==> src/rtl/gpu_pixel_writer.sv <==
// gpu_pixel_writer
//   Consumes the gpu pixel stream, which has no backpressure. Each in-range
//   pixel is converted to a linear frame-buffer word address (y*SCREEN_WIDTH+x).
//   Its colour is packed into one {r,g,b} word. The address/data pair is queued
//   in a small FIFO. Queued writes are issued one at a time over a req/ack
//   memory port.
//   A pixel is dropped and counted when the FIFO is full or the pixel is off
//   screen. Only a drop caused by fullness sets the sticky overflow flag.
//
// Ports
//   clk, rst             clock; synchronous active-high reset
//   data_avail_i         x_i/y_i/r_i/g_i/b_i carry a pixel this cycle
//   x_i, y_i             pixel coordinates
//   r_i, g_i, b_i        pixel colour channels
//   mem_req_o            write request, held until mem_ack_i
//   mem_addr_o           word address of the FIFO head (0 when idle)
//   mem_data_o           {r,g,b} of the FIFO head (0 when idle)
//   mem_ack_i            write accepted this cycle (ignored when idle)
//   fifo_count_o         entries currently queued
//   overflow_o           sticky: a valid pixel was dropped on a full FIFO
//   drop_count_o         dropped pixels, saturating at 16'hFFFF
//
// Memory handshake: mem_req_o is raised with mem_addr_o/mem_data_o and all
// three stay constant until the first rising edge at which mem_ack_i=1. That
// edge completes the write and pops the FIFO head. If the FIFO is still
// non-empty after that edge, the next write is presented in the following
// cycle.
module gpu_pixel_writer #(
  parameter int WIDTH_BITS    = 10,
  parameter int HEIGHT_BITS   = 9,
  parameter int CHANNEL_BITS  = 8,
  parameter int SCREEN_WIDTH  = 640,
  parameter int SCREEN_HEIGHT = 480,
  parameter int ADDR_BITS     = 19,
  parameter int FIFO_DEPTH    = 8
) (
  input  logic                          clk,
  input  logic                          rst,
  input  logic                          data_avail_i,
  input  logic [WIDTH_BITS-1:0]         x_i,
  input  logic [HEIGHT_BITS-1:0]        y_i,
  input  logic [CHANNEL_BITS-1:0]       r_i,
  input  logic [CHANNEL_BITS-1:0]       g_i,
  input  logic [CHANNEL_BITS-1:0]       b_i,
  output logic                          mem_req_o,
  output logic [ADDR_BITS-1:0]          mem_addr_o,
  output logic [3*CHANNEL_BITS-1:0]     mem_data_o,
  input  logic                          mem_ack_i,
  output logic [$clog2(FIFO_DEPTH):0]   fifo_count_o,
  output logic                          overflow_o,
  output logic [15:0]                   drop_count_o
);

  localparam int PTR_BITS   = $clog2(FIFO_DEPTH);
  localparam int CNT_BITS   = PTR_BITS + 1;
  localparam int DATA_BITS  = 3 * CHANNEL_BITS;
  localparam int ENTRY_BITS = ADDR_BITS + DATA_BITS;

  localparam logic [WIDTH_BITS:0]  X_LIMIT  = (WIDTH_BITS + 1)'(SCREEN_WIDTH);
  localparam logic [HEIGHT_BITS:0] Y_LIMIT  = (HEIGHT_BITS + 1)'(SCREEN_HEIGHT);
  localparam logic [CNT_BITS-1:0]  CNT_FULL = CNT_BITS'(FIFO_DEPTH);

  typedef enum logic {IDLE = 1'b0, REQ = 1'b1} state_t;

  state_t                state, next_state;
  logic [CNT_BITS-1:0]   count, count_next;
  logic [PTR_BITS-1:0]   wr_ptr, rd_ptr;
  logic [ENTRY_BITS-1:0] fifo_mem [FIFO_DEPTH];
  logic [ENTRY_BITS-1:0] head;

  logic                  in_range, full, push, pop;
  logic [ADDR_BITS-1:0]  push_addr;
  logic [DATA_BITS-1:0]  push_data;
  logic                  drop_any, drop_full;
  logic [15:0]           drop_count;
  logic                  overflow;

  // Pixel qualification and address generation
  assign in_range = ({1'b0, x_i} < X_LIMIT) && ({1'b0, y_i} < Y_LIMIT);

  // Both operands are zero-extended to the full address width before the
  // multiply. The low ADDR_BITS of a product depend only on the low ADDR_BITS
  // of its operands, so this matches a wider multiply-add cut to ADDR_BITS at
  // the end. Coordinates are never narrowed first.
  assign push_addr = ADDR_BITS'(y_i) * ADDR_BITS'(SCREEN_WIDTH) + ADDR_BITS'(x_i);
  assign push_data = {r_i, g_i, b_i};

  // FIFO control
  assign full = (count == CNT_FULL);
  assign pop  = (state == REQ) && mem_ack_i;
  // A full FIFO still accepts a pixel when the head leaves on the same edge.
  assign push = data_avail_i && in_range && (!full || pop);

  assign drop_any  = data_avail_i && !push;
  assign drop_full = data_avail_i && in_range && !push;

  always_comb begin
    count_next = count;
    case ({push, pop})
      2'b10:   count_next = count + CNT_BITS'(1);
      2'b01:   count_next = count - CNT_BITS'(1);
      default: count_next = count;
    endcase
  end

  assign head = fifo_mem[rd_ptr];

  always_ff @(posedge clk) begin
    if (rst) begin
      count  <= '0;
      wr_ptr <= '0;
      rd_ptr <= '0;
    end else begin
      count <= count_next;
      // Depth is a power of two, so the pointers wrap by overflowing.
      if (push) wr_ptr <= wr_ptr + PTR_BITS'(1);
      if (pop)  rd_ptr <= rd_ptr + PTR_BITS'(1);
    end
  end

  // The storage array holds no control state, so it needs no reset.
  always_ff @(posedge clk) begin
    if (push) fifo_mem[wr_ptr] <= {push_addr, push_data};
  end

  // Drop accounting
  always_ff @(posedge clk) begin
    if (rst) begin
      drop_count <= '0;
      overflow   <= 1'b0;
    end else begin
      if (drop_any && (drop_count != 16'hFFFF)) drop_count <= drop_count + 16'd1;
      if (drop_full) overflow <= 1'b1;
    end
  end

  // Write FSM: state register
  always_ff @(posedge clk) begin
    if (rst) state <= IDLE;
    else     state <= next_state;
  end

  // Write FSM: next state
  // IDLE looks at the registered count. A pixel pushed at edge N therefore
  // raises the request after edge N+1.
  always_comb begin
    next_state = state;
    case (state)
      IDLE:    if (count != '0) next_state = REQ;
      REQ:     if (mem_ack_i && (count_next == '0)) next_state = IDLE;
      default: next_state = IDLE;
    endcase
  end

  // Write FSM: outputs
  always_comb begin
    mem_req_o  = 1'b0;
    mem_addr_o = '0;
    mem_data_o = '0;
    if (state == REQ) begin
      mem_req_o  = 1'b1;
      mem_addr_o = head[ENTRY_BITS-1:DATA_BITS];
      mem_data_o = head[DATA_BITS-1:0];
    end
  end

  assign fifo_count_o = count;
  assign overflow_o   = overflow;
  assign drop_count_o = drop_count;

endmodule

==> config.mk <==
export PLATFORM = ihp-sg13g2
export DESIGN_NAME = gpu_pixel_writer
export DESIGN_NICKNAME = d
export VERILOG_FILES = /design/src/rtl/gpu_pixel_writer.sv
export SDC_FILE = /design/constraint.sdc
export NUM_CORES = 1
export LEC_CHECK = 0
export ABC_AREA = 1
export BUFFER_PORTS_ARGS = -buffer_cell sg13g2_buf_2
export CAP_MARGIN = 40
export CORE_MARGIN = 17
export CORE_UTILIZATION = 48
export CTS_BUF_LIST = sg13g2_buf_16
export DETAILED_ROUTE_END_ITERATION = 8
export PLACE_DENSITY = 0.78
export SETUP_SLACK_MARGIN = 0.1
export SYNTH_ARGS = -nofsm -noshare
export SYNTH_HDL_FRONTEND = slang
export SYNTH_SLANG_ARGS = --single-unit
==> constraint.sdc <==
create_clock -name clk -period 1.97 [get_ports clk]
set_input_delay 0.197 -clock clk [delete_from_list [all_inputs] [get_ports clk]]
set_output_delay 0.197 -clock clk [all_outputs]
set_load 0.005 [all_outputs]
==> results of run 1 <==
[through the flow]
stage               cell area (um2)  setup WS, ns  power, mW   util
floorplan                     36300         0.350       14.4      -
global placement              37700         0.109       15.2  0.548
detailed placement            37700        0.0437       15.4  0.548
CTS                           40300        0.0768       21.8  0.586
global route                  40400        0.0724       22.5  0.586
finish                        40400         0.220       21.8  0.586
[path summary, 6_finish.rpt]
path	from	to	slack [ns]	cells after the start
setup reg to reg	fifo_count_o[1]	fifo_mem[2][38]	0.22	12
hold reg to reg	fifo_mem[5][26]	fifo_mem[5][26]	0.29	2
setup / recovery	fifo_count_o[1]	fifo_mem[2][38]	0.22	12
hold / removal	rst	drop_count_o[15]	0.07	2
[cell type report]
type,instances,share of cell area
tie,375,0.0674
timing repair buffer,362,0.0773
clock inverter,1,0.000135
sequential,375,0.455
clock buffer,57,0.0640
inverter,183,0.0249
multi-input combinational,1390,0.311
[kinds of logic after synthesis]
group | Yosys count | share of synthesized area
other | 1 | 0.000216
AND/OR/NAND/NOR | 626 | 0.147
AO/OA/AOI/OAI | 686 | 0.188
XOR/XNOR | 31 | 0.0134
flip-flops | 375 | 0.548
buffers and inverters | 355 | 0.0781
multiplexers | 47 | 0.0254
[worst max-delay path: stages, from the launching register on]
cell	delay (ns)
sg13g2_dfrbpq_1	0.24
sg13g2_nor3_2	0.08
sg13g2_inv_1	0.06
sg13g2_nor3_2	0.04
sg13g2_nor2_1	0.23
sg13g2_inv_2	0.10
sg13g2_nor2_1	0.09
sg13g2_nand2_1	0.08
sg13g2_nor2_1	0.14
sg13g2_buf_2	0.19
sg13g2_buf_1	0.20
sg13g2_nor2_1	0.07
sg13g2_a21oi_1	0.08
[state kept, by name, indices dropped and copies added (netlist names), named ones only]
signal,count
drop_count_o,16
wr_ptr,3
state,1
fifo_mem,344
overflow_o,1
fifo_count_o,4
rd_ptr,3
[layout by cell type, fill, tap and decap left out, types with 21 or more instances in the layout]
master / n
sg13g2_a21oi_1: 271
sg13g2_inv_1: 179
sg13g2_nand2_1: 274
sg13g2_o21ai_1: 368
sg13g2_xnor2_1: 21
sg13g2_dfrbpq_1: 374
sg13g2_nor2_1: 205
sg13g2_nand3_1: 25
sg13g2_buf_2: 154
sg13g2_tiehi: 375
sg13g2_a22oi_1: 43
sg13g2_nand2_2: 33
sg13g2_mux2_1: 47
sg13g2_nand2b_1: 45
sg13g2_buf_1: 192
sg13g2_buf_16: 57
[metal layers]
metal | vias to the layer above | routed length, um | global-route usage
Metal1 | 8148 | - | -
Metal5 | - | 10 | 0
Metal3 | 355 | 27500 | 0.144
Metal2 | 6879 | 34300 | 0.234
Metal4 | 2 | 1970 | 0.0000956
[where the power goes]
group,switching [mW],total [mW],internal (mW)
registers,0.429,12.5,12.0
clock network,2.21,6.42,4.21
logic,1.73,2.88,1.15
[what timing repair did]
action,4_1_cts,5_1_grt
gates resized for setup,17,16
hold buffers,0,0
setup buffers,0,0
endpoints found under the setup margin,25,38
==> impl_results.md, run 1 <==
- Status: finished, final reports clean
- Worst Tran Pin Value: 0.517 ns
- Total detailed-routing wirelength: between 60000 and 70000 um
- Max Transition Viols Final: 0
- Floorplan die width: just under 300 um
- Cell type with the highest aggregate area in the netlist: sg13g2_dfrbpq_1
- Shortest clock period the worst path allows after layout: between 1.5 and 2 ns
- First-iteration detailed-routing DRC count: 831
- Layout Area Growth over Synthesis: 20.3%
- I/O pin count: 112
- Routed Antenna Nets: 0
- Reg area: approximately 18000 um2
- Most frequent cell after synthesis: sg13g2_dfrbpq_1
- Arr. time, crit path: roughly 1.9 ns
- Maximum number of pins on one net before global-route repair: 9
- Top fanout value on the critical path: 8
- Worst Setup Path Type: flop to flop
- Startpoint Class: flop
- Placed cell count: 2685
- Hold Crit Class: input pin to flop
- Global-route usage over all layers: 0.0921
- Detail-routed net length per standard cell: 23.3 um
- Number of standard cells in the final layout excluding fillers: 2743
- Setup crit end kind: flop
- Clock sink total: 375
- Final layout net count: 2790
- Most used flip-flop cell after synthesis: sg13g2_dfrbpq_1
- Data required time of the critical path: 2.10 ns
- Clock tree from TritonCTS: done
- Max cap viols: 0
- Unrepaired setup endpoints after global routing: true
- Remaining global-route overflow: 0
- Router iterations before antenna repair: 4
- Static Leakage: around 2000 nW
- Effective utilization at floorplan: 0.487
- Core area: 68900 um2
- Via count of the first global-routing pass: 15.5k
- Register area share after synthesis: 0.548
- # setup viols final: 0
- Routed via count divided by cell count: 5.61
- Clock-pin slew on the worst setup and hold paths: 0.03 ns
- Floorplan die height: 298 um
- Filler cell count in the final layout: 3621
- Tightest slew margin relative to the limit: 0.794
- Number of max-fanout violations in the final report: 0
- Ant diodes: 0
- DRC violation count after routing: 0
- Bufs on Longest Clock Path: 3
- Ranking of synthesized cells by area: sg13g2_dfrbpq_1, sg13g2_o21ai_1, sg13g2_a21oi_1
- FF+latch count, synth: roughly 380
- Via count: 15.4k
- Tapcell Cnt: 0
- Number of cell rows: just under 70
- Worst hold margin: about 0.072 ns
- Aggregate negative setup slack: 0 ns
- Final worst-path cycle share: 0.888
- Total number of H-tree levels: 3
- Setup clock skew after layout: 0.00753 ns
- Power density of the placed cells: 539 nW/um2
- Average footprint of a synthesized cell: 15.8 um2
- Antenna violations before repair: 0
- Distinct cell type count after synthesis: 32
- Die outline area: ~89000 um2
- TritonCTS Buffers: 56
- Clock network latency to the later pin of the worst-skew pair: roughly 0.27 ns
- Port Buffer Count: ~110
- Largest vdd supply drop: roughly 7700 uV
- Cell count after synthesis: 2121
- Top cell type's share of synthesized area: 0.548
- Share of cells above drive strength 1: 0.102
- Number of hold violations in the final report: 0
- Most frequent cells after synthesis: sg13g2_dfrbpq_1, sg13g2_o21ai_1, sg13g2_nand2_1
- Clock root buffer: sg13g2_buf_16
- Total half-perimeter wirelength after legalization and detailed placement: ~49000 um
- First-pass GRT wire length: 101000 um
- Final weighted congestion in routability-driven placement: between 0.5 and 0.6
- Number of warning messages in the yosys log: 1
- Summed instance area of the synthesized netlist: ~34000 um2
- Multi-input combinational cell area: approximately 13000 um2
- Peak Freq: 571 MHz
Note: power is estimated with default switching activity, not from simulation.
==> inputs of run 2 (changes only) <==
--- a/config.mk
+++ b/config.mk
@@ -5,14 +5,14 @@
 export SDC_FILE = /design/constraint.sdc
 export NUM_CORES = 1
 export LEC_CHECK = 0
-export ABC_AREA = 1
+export ABC_AREA = 0
 export BUFFER_PORTS_ARGS = -buffer_cell sg13g2_buf_2
 export CAP_MARGIN = 40
 export CORE_MARGIN = 17
 export CORE_UTILIZATION = 48
 export CTS_BUF_LIST = sg13g2_buf_16
 export DETAILED_ROUTE_END_ITERATION = 8
-export PLACE_DENSITY = 0.78
+export PLACE_DENSITY = 0.79
 export SETUP_SLACK_MARGIN = 0.1
 export SYNTH_ARGS = -nofsm -noshare
 export SYNTH_HDL_FRONTEND = slang
==> constraint.sdc (replaced) <==
create_clock -name clk -period 1.97 [get_ports clk]
set_input_delay 0.197 -clock clk [delete_from_list [all_inputs] [get_ports clk]]
set_output_delay 0.197 -clock clk [all_outputs]
set_load 0.01 [all_outputs]
==> run 2 against run 1 <==
Total power grew 1.4%. Hold slack better by 0.035 ns. Register-to-register slack better by 0.10 ns. Via count fell by 25%. Largest power group unchanged.
==> impl_results.md, run 2 <==
- First-iteration detailed-routing DRC count: 606 (-27%)
- Cell type of the slowest stage on the worst timing path: sg13g2_a221oi_1
- Hold Crit Class: input pin to flop
- Remaining global-route overflow: 0 (unchanged)
- Top cell type's share of synthesized area: 0.554 (+0.00687)
- Aggregate negative setup slack: 0 ns (unchanged)
- Clock root buffer: sg13g2_buf_16
- Pre-CTS WS: -0.0105 ns (-0.0542 ns)
- Max Transition Viols Final: 0 (unchanged)
- Worst setup path endpoint: fifo_mem[3][40]
- Antenna violations before repair: 0 (unchanged)
- Top routing layer in use: Metal4
- Setup slack of the worst register-to-register path: 0.32 ns (+0.10 ns)
- Most used flip-flop cell after synthesis: sg13g2_dfrbpq_1
- FF+latch count, synth: 375 (unchanged)
- Peak Freq: 569 MHz (-0.38%)
- Total half-perimeter wirelength after legalization and detailed placement: 42400 um (-13%)
- Most frequent cell after synthesis: sg13g2_dfrbpq_1
- Routed Antenna Nets: 0 (unchanged)
- Average footprint of a synthesized cell: 23.3 um2 (+47%)
- Ranking of synthesized cells by area: sg13g2_dfrbpq_1, sg13g2_mux2_1, sg13g2_mux4_1
- Layout Area Growth over Synthesis: 18.4%
- Register area share after synthesis: 0.554 (+0.00687)
- Final weighted congestion in routability-driven placement: 0.481 (-7.6%)
- Power density of the placed cells: 563 nW/um2 (+4.3%)
- Tapcell Cnt: 0 (unchanged)
- Share of cells above drive strength 1: 0.112 (+0.0104)
- Ant diodes: 0 (unchanged)
- List of cells traversed by the critical path: buf_2 > buf_1 > inv_1 > a221oi_1 > nor2_1 > a221oi_1 > or3_1 > nand3_1 > nand3_1 > buf_1 > o21ai_1
- Reg area: 18400 um2 (unchanged)
- Port Buffer Count: 111 (unchanged)
- Routed via count divided by cell count: 5.93 (+5.8%)
- Clock network latency to the later pin of the worst-skew pair: 0.27 ns (about the same)
- Setup crit end kind: flop
- Bufs on Longest Clock Path: 3 (unchanged)
- I/O pin count: 112 (unchanged)
- Shortest clock period the worst path allows after layout: 1.76 ns (+0.00673 ns)
- Data required time of the critical path: 2.11 ns (about the same)
- Detail-routed net length per standard cell: 28.7 um (+24%)
- Largest vdd supply drop: 9960 uV (+29%)
- Global-route usage over all layers: 0.0831 (-0.00899)
- Clock sink total: 375 (unchanged)
- Floorplan die height: 297 um (-0.55%)
- Largest stage delay, worst path: 0.28 ns (+0.04 ns)
- Arr. time, crit path: 1.90 ns (+0.02 ns)
- Static Leakage: 2100 nW (+4.2%)
- DRC violation count after routing: 0 (unchanged)
- Top fanout value on the critical path: 8 (unchanged)
- Maximum number of pins on one net before global-route repair: 9 (unchanged)
- Worst Setup Path Type: input pin to flop
- Via count: 11.6k (-25%)
- TritonCTS Buffers: 56 (unchanged)
- Distinct cell type count after synthesis: 34 (+6.3%)
- Clock tree from TritonCTS: done
- Most common cell after layout, fill and taps aside: sg13g2_tiehi
- Filler cell count in the final layout: 3358 (-7.3%)
- Number of warning messages in the yosys log: 1 (unchanged)
- Final setup margin: 0.213 ns (-0.00673 ns)
- Clock-pin slew on the worst setup and hold paths: 0.02 ns (about the same)
- Most frequent cells in the layout: sg13g2_tiehi, sg13g2_dfrbpq_1, sg13g2_mux2_1, sg13g2_buf_2, sg13g2_nand2_1
- Number of cell rows: 69 (unchanged)
- Final layout net count: 2003 (-28%)
- Routed length on Metal2: 31300 um (-8.8%)
- Number of cells on the worst reg-to-reg path: 8 (-4)
- Summed instance area of the synthesized netlist: 33100 um2 (-1.2%)
- Total detailed-routing wirelength: 56200 um (-12%)
- Number of hold violations in the final report: 0 (unchanged)
- Router iterations before antenna repair: 4 (unchanged)
- # setup viols final: 0 (unchanged)
- Metal3 routed wirelength: 23900 um (-13%)
- Routed length on Metal4: 972 um (-51%)
- First-pass GRT wire length: 87800 um (-13%)
- Core area: 68400 um2 (-0.73%)
- End of the worst register-to-register path: fifo_mem[6][32]
- Tightest slew margin relative to the limit: 0.824 (+0.0306)
- Max cap viols: 0 (unchanged)
- Critical R2R Launch: state
- Status: finished, final reports clean
- Via count of the first global-routing pass: 12.4k (-20%)
- Cell type with the highest aggregate area in the netlist: sg13g2_dfrbpq_1
- Worst Tran Pin Value: 0.441 ns (-0.0767 ns)
- Max FFs per register: 344 (unchanged)
- Startpoint Class: input pin
- Floorplan die width: 297 um (-0.55%)
- Unrepaired setup endpoints after global routing: false
- Cell count after synthesis: 1424 (-33%)
- Most frequent cells after synthesis: sg13g2_dfrbpq_1, sg13g2_mux2_1, sg13g2_nand2_1
- Final worst-path cycle share: 0.892 (+0.00342)
- Total number of H-tree levels: 3 (unchanged)
- Die outline area: 88000 um2 (-1.1%)
- Largest reg by FF count: fifo_mem
- Setup clock skew after layout: 0.00473 ns (-0.00281 ns)
- Number of max-fanout violations in the final report: 0 (unchanged)
- Multi-input combinational cell area: 13100 um2 (+4.1%)
- First element of the critical path: y_i[6]
- Effective utilization at floorplan: 0.485 (-0.00254)
==> run 2: cell types whose count changed in the layout (fill, tap and decap cells not counted), moves of 48 or more <==
cell / change
sg13g2_mux2_1: +245
sg13g2_o21ai_1: -249
sg13g2_a21oi_1: -254
sg13g2_nand2_1: -143
sg13g2_buf_1: -86
sg13g2_and2_1: +48
sg13g2_inv_1: -163
sg13g2_nor2_1: -160
sg13g2_mux4_1: +86
==> run 2: final cells by class <==
cell class	instances	area share
tie	375	0.0694
multi-input combinational	869	0.333
timing repair buffer	264	0.0610
clock buffer	57	0.0659
sequential	375	0.468
inverter	15	0.00208
clock inverter	1	0.000139
==> run 2: critical path, delay by kind of cell <==
kind	cells	cell delay, ns
AO/OA/AOI/OAI	3	0.66
buffers and inverters	4	0.58
AND/OR/NAND/NOR	4	0.47
==> run 2: layer usage <==
layer / track usage / vias up
Metal5: 0 / -
Metal4: 0.00102 / 0
Metal3: 0.127 / 164
Metal2: 0.213 / 5354
Metal1: - / 6083
==> run 2: how the worst min path moves through the flow <==
stage                               start               to  slack, ns  cells past startpoint
after floorplan           fifo_mem[0][40]  fifo_mem[0][40]       0.26                      2
after global placement    fifo_mem[1][36]  fifo_mem[1][36]       0.27                      2
after detailed placement  fifo_mem[2][41]  fifo_mem[2][41]       0.28                      2
after CTS                             rst  fifo_count_o[3]       0.07                      2
after global routing                  rst  fifo_count_o[3]       0.08                      2
final                                 rst  fifo_count_o[3]       0.11                      2
==> run 2: what timing repair did <==
action,in CTS,in global routing
setup buffers,0,0
hold buffers,0,0
pin swaps,0,0
resized for setup,1,1
setup endpoints to repair,16,2
gates cloned,0,0
==> run 2: cell families (layout without fill, tap and decap cells) <==
family,count (synthesis),after routing,synth area share
multiplexers,378,378,0.259
other,1,375,0.000219
flip-flops,375,375,0.554
AO/OA/AOI/OAI,154,154,0.0441
buffers and inverters,179,337,0.0508
AND/OR/NAND/NOR,295,295,0.0732
XOR/XNOR,42,42,0.0184
==> run 2: per-stage QoR <==
| stage | total power [mW] | utilization | hold WS (ns) | std cells | area (um2) |
|---|---|---|---|---|---|
| floorplan | 14.8 | - | 0.262 | 1798 | 35800 |
| global placement | 15.6 | 0.536 | 0.270 | 1898 | 36600 |
| detailed placement | 15.8 | 0.536 | 0.275 | 1898 | 36600 |
| CTS | 22.1 | 0.574 | 0.0684 | 1956 | 39200 |
| global route | 22.8 | 0.574 | 0.0764 | 1956 | 39200 |
| finish | 22.1 | 0.574 | 0.107 | 1956 | 39200 |
==> run 2: power by group <==
part | internal [mW] | switching, mW
Combinational | 1.73 | 1.35
Sequential | 12.1 | 0.488
Clock | 4.21 | 2.18
Total | 18.0 | 4.02
